`config.mk`:
```
export PLATFORM = asap7
export DESIGN_NAME = flag_pulse_conditioner
export DESIGN_NICKNAME = d
export VERILOG_FILES = /design/src/rtl/flag_pulse_conditioner.sv
export SDC_FILE = /design/constraint.sdc
export NUM_CORES = 1
export LEC_CHECK = 0
export BUFFER_PORTS_ARGS = -buffer_cell BUFx2_ASAP7_75t_R
export CORE_UTILIZATION = 45
export CORNER = BC
export CTS_BUF_LIST = BUFx2_ASAP7_75t_R
export DETAILED_ROUTE_END_ITERATION = 8
export GPL_TIMING_DRIVEN = 0
export HOLD_SLACK_MARGIN = 15.0
export PLACE_DENSITY = 0.7
export SYNTH_ARGS = -nofsm -noshare
export SYNTH_HDL_FRONTEND = slang
export SYNTH_SLANG_ARGS = --single-unit
```
`constraint.sdc`:
```
# times in ps, capacitances in fF
create_clock -name clk -period 320 [get_ports clk]
set_clock_uncertainty 20 [all_clocks]
set_input_delay 64 -clock clk [delete_from_list [all_inputs] [get_ports clk]]
set_output_delay 64 -clock clk [all_outputs]
set_load 10 [all_outputs]
```
`src/rtl/flag_pulse_conditioner.sv`:
```
// Synchronises and deglitches an async line, then issues edge events as rate-limited single-cycle flags.
// Idle latency sig_in -> pulse_out is SYNC_STAGES+FILTER_LEN+1 clocks; surplus events queue in a saturating counter.
`timescale 1ns/1ps
module flag_pulse_conditioner #(
   parameter int SYNC_STAGES = 2,
   parameter int FILTER_LEN  = 4,
   parameter int EDGE_SEL    = 0,
   parameter int HOLDOFF     = 4,
   parameter int PEND_W      = 4
) (
   input  logic              clk,
   input  logic              rst_n,
   input  logic              enable,
   input  logic              sig_in,
   input  logic              clr_overflow,
   output logic              pulse_out,
   output logic              level_out,
   output logic [PEND_W-1:0] pending,
   output logic              overflow
);
   localparam int FW = (FILTER_LEN > 1) ? $clog2(FILTER_LEN) : 1;
   localparam int HW = $clog2(HOLDOFF);
   localparam logic [FW-1:0]     FLT_LAST  = FW'(FILTER_LEN - 1);
   localparam logic [HW-1:0]     HOLD_LOAD = HW'(HOLDOFF - 1);
   localparam logic [PEND_W-1:0] PEND_MAX  = {PEND_W{1'b1}};

   logic [SYNC_STAGES-1:0] sync_q;
   logic                   sync_out;
   logic [FW-1:0]          flt_cnt;
   logic [HW-1:0]          hold_cnt;
   logic                   differ;
   logic                   flt_hit;
   logic                   evt;
   logic                   issue;
   logic                   lost;

   assign sync_out = sync_q[SYNC_STAGES-1];

   always_ff @(posedge clk or negedge rst_n) begin
      if (!rst_n) begin
         sync_q <= '0;
      end else begin
         sync_q <= {sync_q[SYNC_STAGES-2:0], sig_in};
      end
   end

   // flt_hit marks the edge on which level_out flips; events are taken from it directly
   always_comb begin
      differ  = (sync_out != level_out);
      flt_hit = differ && (flt_cnt == FLT_LAST);
      evt     = 1'b0;
      case (EDGE_SEL)
         0:       evt = flt_hit && !level_out;
         1:       evt = flt_hit && level_out;
         default: evt = flt_hit;
      endcase
      issue = enable && (pending != '0) && (hold_cnt == '0);
      lost  = enable && evt && !issue && (pending == PEND_MAX);
   end

   always_ff @(posedge clk or negedge rst_n) begin
      if (!rst_n) begin
         flt_cnt   <= '0;
         level_out <= 1'b0;
      end else if (!differ) begin
         flt_cnt <= '0;
      end else if (flt_hit) begin
         flt_cnt   <= '0;
         level_out <= ~level_out;
      end else begin
         flt_cnt <= flt_cnt + FW'(1);
      end
   end

   always_ff @(posedge clk or negedge rst_n) begin
      if (!rst_n) begin
         pending <= '0;
      end else if (!enable) begin
         pending <= '0;
      end else if (evt && issue) begin
         pending <= pending;
      end else if (evt) begin
         if (pending != PEND_MAX) begin
            pending <= pending + PEND_W'(1);
         end
      end else if (issue) begin
         pending <= pending - PEND_W'(1);
      end
   end

   // holdoff keeps running with enable low so re-enabling cannot shorten the spacing
   always_ff @(posedge clk or negedge rst_n) begin
      if (!rst_n) begin
         hold_cnt  <= '0;
         pulse_out <= 1'b0;
      end else begin
         pulse_out <= issue;
         if (issue) begin
            hold_cnt <= HOLD_LOAD;
         end else if (hold_cnt != '0) begin
            hold_cnt <= hold_cnt - HW'(1);
         end
      end
   end

   always_ff @(posedge clk or negedge rst_n) begin
      if (!rst_n) begin
         overflow <= 1'b0;
      end else if (lost) begin
         overflow <= 1'b1;
      end else if (clr_overflow) begin
         overflow <= 1'b0;
      end
   end
endmodule
```
==> summary.txt, run 1 <==
Outcome - completed
Period utilisation layout - 74.7%
GP Congestion - 0.508
Filler instances - 132
Final routed DRC violation total - 0
Setup_tns - 0 ps
Number of setup violations in the final report - 0
CP arrival - 238 ps
Layout area overhead - 28.4%
Congestion Overflow GR - 0
Detailed Place HPWL - 126 µm
Register area - 4.93 µm²
Peak Freq - 4190 MHz
Row count - 17
Die Span Y - 6.71 µm
Crit path time final - 239 ps
Comb power frac - 56.4%
Slew @ Worst Pin - 58.2 ps
Initial core utilization - 46.8%
Area contributors post-synth - DFFASRHQNx1, INVx1, AO21x1
RSZ-0062 raised after global routing - no
CP endpoint kind - register
Ys Warns - 1
Reg clk slew, reported paths - 17 ps
Post-synth top flop - DFFASRHQNx1
TritonCTS clock tree - built
Drt first pass iters - 2
Sequential Power Share - 31.9%
Sw frac - 44.6%
Class of the worst hold path - in -> reg
Pwr/cell area - 23,900 mW/mm²
Design area - 12.8 µm²
Gr usage total - 5.01%
Worst slew margin - 81.8%
Iter 0 DRT Violations - 8
Hold slack final - 16.8 ps
Pin count of the biggest net entering global routing - 14
Count of pins over their slew limit - 0
CTS Buf Count - 3
Final Hold Viols - 0
Clock buffer depth - 2
Seq cells post-synth - 13
Post-CTS setup buffer count - 0
Worst-path fanout max - 5
Asr flop ratio synth - 100%
WL per Instance - 1.16 µm
Routed Antenna Nets - 0
DRT Wirelength - 155 µm
Vias in the first global route - 675
P_sw - 136 µW
Die X - 6.71 µm
Die area - 45.0 µm²
Cell with the most instances after synthesis - INVx1
Fin nets - 107
Total core area - 21.3 µm²
Cell accounting for the most synthesized area - DFFASRHQNx1
Post-synth cell types - 25
Crit start category - register
Pleak - 0.00593 µW
Seq/Total Area, Yosys - 49.4%
Worst-Skew Late Latency - 31 ps
First-pass GRT wire length - 278 µm
Max_cap viols - 0
PortBufs - 11
Cell area after synthesis - 9.97 µm²
Critical path type - reg -> reg
Max IR drop VDD - 6.48 mV
Post-synth top cells - INVx1, DFFASRHQNx1, AO21x1, AND2x2, NAND2x1
Internal Pwr Total - 170 µW
CTS resizes - 0
H-tree levels - 1
Multi-input logic area - 4.14 µm²
Post-synthesis cell count - 70
Clock Sinks - 13
Pwr Total - 306 µW
Yosys top cell area share - 49.4%
Clock share of power - 11.7%
Required time worst endpoint - 319 ps
Syn_area_per_cell - 0.142 µm²
DR vias/cell - 5.27
Vias after detailed routing - 706
Ports - 12
Root buffer cell - BUFx2
Share of post-route cells with drive strength above 1 - 32.0%
Ant diodes - 0
Dpl cell area - 12.3 µm²
-- power by group through the flow --
stage,Clock [µW],Combinational [µW],Sequential (µW)
after floorplan,0,150,96.7
after global placement,0,170,98.6
after detailed placement,0,172,99.3
after CTS,36.6,173,97.7
after global routing,38.5,179,99.3
final,35.9,173,97.6
-- through the flow --
| step | worst slack (ps) | utilization, % | instances |
|---|---|---|---|
| 3_3_place_gp | 84.6 | 57.7 | 127 |
| 6_report | 81.1 | 60.1 | 134 |
| 4_1_cts | 81.1 | 60.1 | 134 |
| 3_5_place_dp | 82.6 | 57.7 | 127 |
| 2_1_floorplan | 82.6 | - | 82 |
| 5_1_grt | 74.7 | 60.1 | 134 |
-- flip-flops by register name, indices dropped and copies added, names as in the netlist --
name / count
hold_cnt: 2
pending: 4
level_out: 1
flt_cnt: 2
sync_q: 2
overflow: 1
pulse_out: 1
-- kinds of logic (layout without fill, tap and decap cells) --
family	after synthesis	count (layout)	synth area share, %
simple gates	24	24	23.7
buf+inv	17	35	8.63
flops	13	13	49.4
compound gates	12	12	12.6
xor+xnor	2	2	3.22
fa+ha+maj	1	1	2.05
other cells	1	13	0.439
-- cell usage in the layout, fill, tap and decap left out, types with 2 or more instances in the layout --
cell | netlist | layout
INVx1 | 15 | 15
DFFASRHQNx1 | 13 | 13
AO21x1 | 6 | 6
AND4x1 | 3 | 3
XOR2x2 | 2 | 2
BUFx2 | 0 | 18
NAND2x1 | 4 | 4
TIEHIx1 | 1 | 13
AND2x2 | 4 | 4
OR3x1 | 3 | 3
OA21x2 | 2 | 2
OR4x1 | 3 | 3
-- layer usage --
layer | GRT usage, % | wire, µm
M7 | 0 | 0
M5 | 2.49 | 5
M4 | 2.14 | 13
M3 | 9.89 | 80
M2 | 10.2 | 56
M6 | 0 | 0
-- worst max-delay path, cell delays in order (launching register included) --
cell         delay, ps
DFFASRHQNx1         51
NOR2x1              18
AND3x2              28
INVx2               12
FAx1                33
OR3x1               18
AND5x1              30
OA22x2              17
-- final cells by class --
type	count	area share, %
inverter	16	5.58
tie	13	4.44
sequential	13	38.5
tap	34	7.74
multi-input combinational	39	32.3
clock buffer	4	2.28
timing repair buffer	14	7.97
buffer	1	1.14
-- worst paths after layout --
kind / start / end / slack (ps) / cells past startpoint
setup / recovery: flt_cnt[0]$_DFF_PN0_ / pending[2]$_DFFE_PN0P_ / 81 / 7
hold / removal: clr_overflow / overflow$_DFFE_PN0P_ / 17 / 2
setup reg to reg: flt_cnt[0]$_DFF_PN0_ / pending[2]$_DFFE_PN0P_ / 81 / 7
hold reg to reg: overflow$_DFFE_PN0P_ / overflow$_DFFE_PN0P_ / 19 / 1
max in group asynchronous: rst_n / sync_q[1]$_DFF_PN0_ / 244 / 2
min in group asynchronous: rst_n / pending[3]$_DFFE_PN0P_ / 25 / 2
-- timing repair --
action                     CTS  global route
hold endpoints to repair     3             0
hold buffers                 3             0
setup endpoints to repair    0             0
Note: power is estimated with default switching activity, not from simulation.
==> run 2: changes to the inputs <==
Settings changed: PLACE_DENSITY 0.7 to 0.73.
Clock period 320 ps to 210 ps, I/O delays scaled along.
==> run 2 against run 1 <==
- the flow now finishes with violations (negative setup slack)
- wire length increased by 7.7%
- largest cell class unchanged
- non-clock buffer count increased by 15
- hold slack got worse by 0.81 ps
- final area increased by 11%
- critical path depth increased by 1
==> summary.txt, run 2 (same netlist as run 1, synthesis figures left out) <==
Number of setup violations in the final report - 2 (was 0)
RSZ-0062 raised after global routing - yes (was no)
Pwr Total - 494 µW (was 306 µW)
Routed Antenna Nets - 0 (unchanged)
Crit start category - register (unchanged)
Detailed Place HPWL - 126 µm (about the same)
DR vias/cell - 5.11 (was 5.27)
Failing checks - negative setup slack
Dpl cell area - 12.5 µm² (was 12.3 µm²)
Multi-input logic area - 4.24 µm² (was 4.14 µm²)
Reg clk slew, reported paths - 17 ps (about the same)
CP arrival - 219 ps (was 238 ps)
Most frequent cells in the layout - BUFx2, INVx1, DFFASRHQNx1, TIEHIx1, BUFx3 (was BUFx2, INVx1, DFFASRHQNx1, TIEHIx1, AO21x1)
CP endpoint kind - register (unchanged)
Crit-path slowest cell - DFFASRHQNx1 (unchanged)
Vias in the first global route - 737 (was 675)
Die Span Y - 6.71 µm (unchanged)
Count of pins over their slew limit - 0 (unchanged)
Crit path largest cell delay - 46 ps (was 51 ps)
GP Congestion - 0.508 (unchanged)
First-pass GRT wire length - 292 µm (was 278 µm)
Total core area - 21.3 µm² (unchanged)
Clock Sinks - 13 (unchanged)
Initial core utilization - 46.8% (unchanged)
Outcome - complete, but fails checks (was completed)
Fin nets - 122 (was 107)
Pleak - 0.00731 µW (was 0.00593 µW)
Iter 0 DRT Violations - 21 (was 8)
Row count - 17 (unchanged)
Critical path type - reg -> reg (unchanged)
DRT Wirelength - 167 µm (was 155 µm)
Pin count of the biggest net entering global routing - 14 (unchanged)
Share of post-route cells with drive strength above 1 - 42.6% (was 32.0%)
Final routed DRC violation total - 0 (unchanged)
Number of flip-flops under the largest register name - 4 (unchanged)
Ports - 12 (unchanged)
Worst setup margin - -9.69 ps (was 81.1 ps)
Setup_tns - -13.7 ps (was 0 ps)
Root buffer cell - BUFx2 (unchanged)
Slew @ Worst Pin - 59.8 ps (was 58.2 ps)
Design area - 14.2 µm² (was 12.8 µm²)
Reg with most FFs - pending (unchanged)
WL per Instance - 1.12 µm (was 1.16 µm)
Most common cell after layout, fill and taps aside - BUFx2 (unchanged)
Hold slack final - 16.0 ps (was 16.8 ps)
Final Hold Viols - 0 (unchanged)
Peak Freq - 4550 MHz (was 4190 MHz)
Crit path max-delay family - simple AND/OR/NAND/NOR gates (unchanged)
Ant diodes - 0 (unchanged)
Worst-path fanout max - 4 (was 5)
Period utilisation layout - 105% (was 74.7%)
Vias after detailed routing - 762 (was 706)
CTS Buf Count - 3 (unchanged)
Clock buffer depth - 2 (unchanged)
Die X - 6.71 µm (unchanged)
Crit path buf inv count - 2 (was 1)
Die area - 45.0 µm² (unchanged)
Class of the worst hold path - in -> async (was in -> reg)
Crit path time final - 220 ps (was 239 ps)
Worst-Skew Late Latency - 30 ps (was 31 ps)
Max_cap viols - 0 (unchanged)
Congestion Overflow GR - 0 (unchanged)
Gr usage total - 5.45% (was 5.01%)
PortBufs - 11 (unchanged)
Worst slew margin - 81.3% (was 81.8%)
Required time worst endpoint - 209 ps (was 319 ps)
TritonCTS clock tree - built (unchanged)
Filler instances - 125 (was 132)
CP cell instances - NOR2x1 > AND3x4 > INVx4 > FAx1 > INVx1 > OR3x1 > AND5x1 > OA22x2 (was NOR2x1 > AND3x2 > INVx2 > FAx1 > OR3x1 > AND5x1 > OA22x2)
Layout area overhead - 42.2% (was 28.4%)
Post-layout util - 66.6% (was 60.1%)
Max IR drop VDD - 10.0 mV (was 6.48 mV)
Drt first pass iters - 3 (was 2)
H-tree levels - 1 (unchanged)
Register area - 4.93 µm² (unchanged)
Pwr/cell area - 34,800 mW/mm² (was 23,900 mW/mm²)
[run 2: cell types whose count changed in the layout (fill, tap and decap cells not counted), sizes merged]
cell | previous run | this run
BUF | 19 | 34
[run 2: area by class of cell]
| class | instances | share of cell area [%] |
|---|---|---|
| sequential | 13 | 34.7 |
| buffer | 1 | 1.03 |
| timing repair buffer | 29 | 15.8 |
| inverter | 16 | 5.45 |
| tap | 34 | 6.99 |
| tie | 13 | 4.01 |
| clock buffer | 4 | 2.06 |
| multi-input combinational | 39 | 29.9 |
[run 2: through the flow]
step | cells | worst slack [ps]
floorplan | 82 | -11.1
global placement | 127 | -18.6
detailed placement | 127 | -22.2
CTS | 146 | -8.70
global route | 149 | -12.6
finish | 149 | -9.69
[run 2: per-layer routing]
layer	GRT usage [%]	wire length (µm)
M7	0	0
M6	0	0
M5	3.18	7
M4	2.33	16
M3	10.7	80
M2	10.8	63
[run 2: final timing paths]
check                                     start                endpoint  slack [ps]  cells past startpoint
setup / recovery           flt_cnt[1]$_DFF_PN0_  pending[2]$_DFFE_PN0P_         -10                      8
hold / removal                            rst_n    flt_cnt[1]$_DFF_PN0_          16                      3
setup reg to reg           flt_cnt[1]$_DFF_PN0_  pending[2]$_DFFE_PN0P_         -10                      8
hold reg to reg            overflow$_DFFE_PN0P_    overflow$_DFFE_PN0P_          19                      1
max in group asynchronous                 rst_n  pending[3]$_DFFE_PN0P_         143                      3
min in group clk                   clr_overflow    overflow$_DFFE_PN0P_          18                      4
[run 2: what timing repair did]
| action | CTS | global route |
|---|---|---|
| pin swaps | 4 | 6 |
| endpoints found under the setup margin | 2 | 3 |
| setup buffers | 6 | 3 |
| hold endpoints to repair | 17 | 0 |
| gates resized for setup | 0 | 0 |
| cloned | 0 | 0 |
| hold buffers | 9 | 0 |
[run 2: where the power goes]
group	internal (µW)	switching, µW	leakage [µW]
combinational	130	161	0.00568
clock	25.3	29.6	0.000174
sequential	122	26.2	0.00145
[run 2: tightest hold or removal path, delay by kind of cell]
kind,cells,cell delay [ps]
buffers and inverters,3,46
==> run 3: changes to the inputs <==
Settings changed: SKIP_CTS_REPAIR_TIMING from default to 1.
==> run 3 against run 2 <==
- the run still ends with negative setup slack unresolved
- cell count is the same
- maximum frequency shrank 1.5%
- total power grew 0.38%
- wire length is the same
- final area shrank 0.10%
- hold slack gained 1.6 ps
- setup slack lost 3.4 ps
- die area is the same
- highest routed layer unchanged
==> summary.txt, run 3 (same netlist as run 1, synthesis figures left out) <==
Worst-path fanout max - 5 (was 4)
Filler instances - 125 (unchanged)
CP cell instances - NOR2x1 > AND3x4 > INVx4 > FAx1 > OR3x1 > AND5x1 > OA22x2 (was NOR2x1 > AND3x4 > INVx4 > FAx1 > INVx1 > OR3x1 > AND5x1 > OA22x2)
TritonCTS clock tree - built (unchanged)
Class of the worst hold path - in -> reg (was in -> async)
Share of post-route cells with drive strength above 1 - 42.6% (unchanged)
DR vias/cell - 5.26 (was 5.11)
Worst slew margin - 81.2% (was 81.3%)
Number of setup violations in the final report - 2 (unchanged)
Reg clk slew, reported paths - 17 ps (about the same)
Clock buffer depth - 2 (unchanged)
Worst setup margin - -13.1 ps (was -9.69 ps)
Peak Freq - 4480 MHz (was 4550 MHz)
Die Span Y - 6.71 µm (unchanged)
Crit path from - flt_cnt[0]$_DFF_PN0_ (was flt_cnt[1]$_DFF_PN0_)
Die area - 45.0 µm² (unchanged)
Routed Antenna Nets - 0 (unchanged)
GP Congestion - 0.508 (unchanged)
Crit path time final - 223 ps (was 220 ps)
Pwr/cell area - 35,000 mW/mm² (was 34,800 mW/mm²)
Worst-Skew Late Latency - 30 ps (about the same)
Iter 0 DRT Violations - 1 (was 21)
Most common cell after layout, fill and taps aside - BUFx2 (unchanged)
Post-layout util - 66.5% (was 66.6%)
Vias in the first global route - 658 (was 737)
Crit-path slowest cell - DFFASRHQNx1 (unchanged)
Final Hold Viols - 0 (unchanged)
Row count - 17 (unchanged)
Pin count of the biggest net entering global routing - 14 (unchanged)
M3 wire length - 82 µm (was 80 µm)
CP endpoint kind - register (unchanged)
Layout area overhead - 42.1% (was 42.2%)
Crit start category - register (unchanged)
First-pass GRT wire length - 263 µm (was 292 µm)
Failing checks - negative setup slack (unchanged)
PortBufs - 11 (unchanged)
Critical path type - reg -> reg (unchanged)
RSZ-0062 raised after global routing - yes (unchanged)
Gr usage total - 4.94% (was 5.45%)
Congestion Overflow GR - 0 (unchanged)
Required time worst endpoint - 209 ps (about the same)
WL per Instance - 1.12 µm (unchanged)
Die X - 6.71 µm (unchanged)
Pleak - 0.00725 µW (was 0.00731 µW)
Max IR drop VDD - 10.1 mV (was 10.0 mV)
Clock Sinks - 13 (unchanged)
M4 Wirelength - 15 µm (was 16 µm)
CP arrival - 222 ps (was 219 ps)
Root buffer cell - BUFx2 (unchanged)
Max_cap viols - 0 (unchanged)
Initial core utilization - 46.8% (unchanged)
Number of flip-flops under the largest register name - 4 (unchanged)
H-tree levels - 1 (unchanged)
Fin nets - 122 (unchanged)
Count of pins over their slew limit - 0 (unchanged)
Vias after detailed routing - 784 (was 762)
Final routed DRC violation total - 0 (unchanged)
Hold_sp - clr_overflow
Ant diodes - 0 (unchanged)
CTS Buf Count - 3 (unchanged)
Crit path buf inv count - 1 (was 2)
DRT Wirelength - 167 µm (unchanged)
Slew @ Worst Pin - 60.1 ps (was 59.8 ps)
Total core area - 21.3 µm² (unchanged)
Hold slack final - 17.6 ps (was 16.0 ps)
Drt first pass iters - 2 (was 3)
Detailed Place HPWL - 126 µm (unchanged)
Reg with most FFs - pending (unchanged)
Crit path max-delay family - simple AND/OR/NAND/NOR gates (unchanged)
Crit path largest cell delay - 46 ps (about the same)
M2 wire length - 62 µm (was 63 µm)
R2R Path Start - flt_cnt[0]$_DFF_PN0_ (was flt_cnt[1]$_DFF_PN0_)
Most frequent cells in the layout - BUFx2, INVx1, DFFASRHQNx1, TIEHIx1, BUFx3 (unchanged)
Outcome - complete, but fails checks (unchanged)
Ports - 12 (unchanged)
Period utilisation layout - 106% (was 105%)
run 3: report_power, final:
group | leakage (µW) | switching (µW) | internal [µW]
Combinational | 0.00562 | 161 | 132
Clock | 0.000174 | 29.4 | 25.3
Sequential | 0.00145 | 26.0 | 122
run 3: layout make-up:
type	instances	area [µm²]	share of cell area, %
buffer	1	0.146	1.03
clock buffer	4	0.292	2.06
inverter	16	0.773	5.45
multi-input combinational	39	4.24	29.9
sequential	13	4.93	34.8
tap	34	0.991	7.00
tie	13	0.569	4.01
timing repair buffer	29	2.23	15.7
run 3: layer usage:
layer,GRT usage [%],vias up,part of all wire (%)
M1,-,304,-
M2,10.0,429,37
M3,8.86,40,49
M4,2.62,11,9.0
M5,3.18,0,3.6
M6,0,0,0
M7,0,-,0
run 3: path summary, 6_finish.rpt:
check                                         end  slack (ps)  cells past startpoint
max                        pending[2]$_DFFE_PN0P_         -13                      7
min                          overflow$_DFFE_PN0P_          18                      4
max reg2reg                pending[2]$_DFFE_PN0P_         -13                      7
min reg2reg                  overflow$_DFFE_PN0P_          20                      1
max in group asynchronous     sync_q[0]$_DFF_PN0_         132                      4
min in group asynchronous    flt_cnt[0]$_DFF_PN0_          27                      4
run 3: worst min-delay path: stages:
cell and delay, ps:
BUFx2 10, BUFx2 11, BUFx2 12, OAI21x1 6
run 3: stage by stage:
step	instance area [µm²]	setup TNS [ps]	setup WS, ps	total power, µW	instances
3_5_place_dp	12.5	-36.8	-22.2	417	127
2_1_floorplan	10.7	-14.8	-11.1	378	82
4_1_cts	12.7	-41.1	-24.0	472	131
5_1_grt	14.2	-29.7	-17.7	512	149
3_3_place_gp	12.5	-28.7	-18.6	413	127
6_report	14.2	-20.3	-13.1	496	149
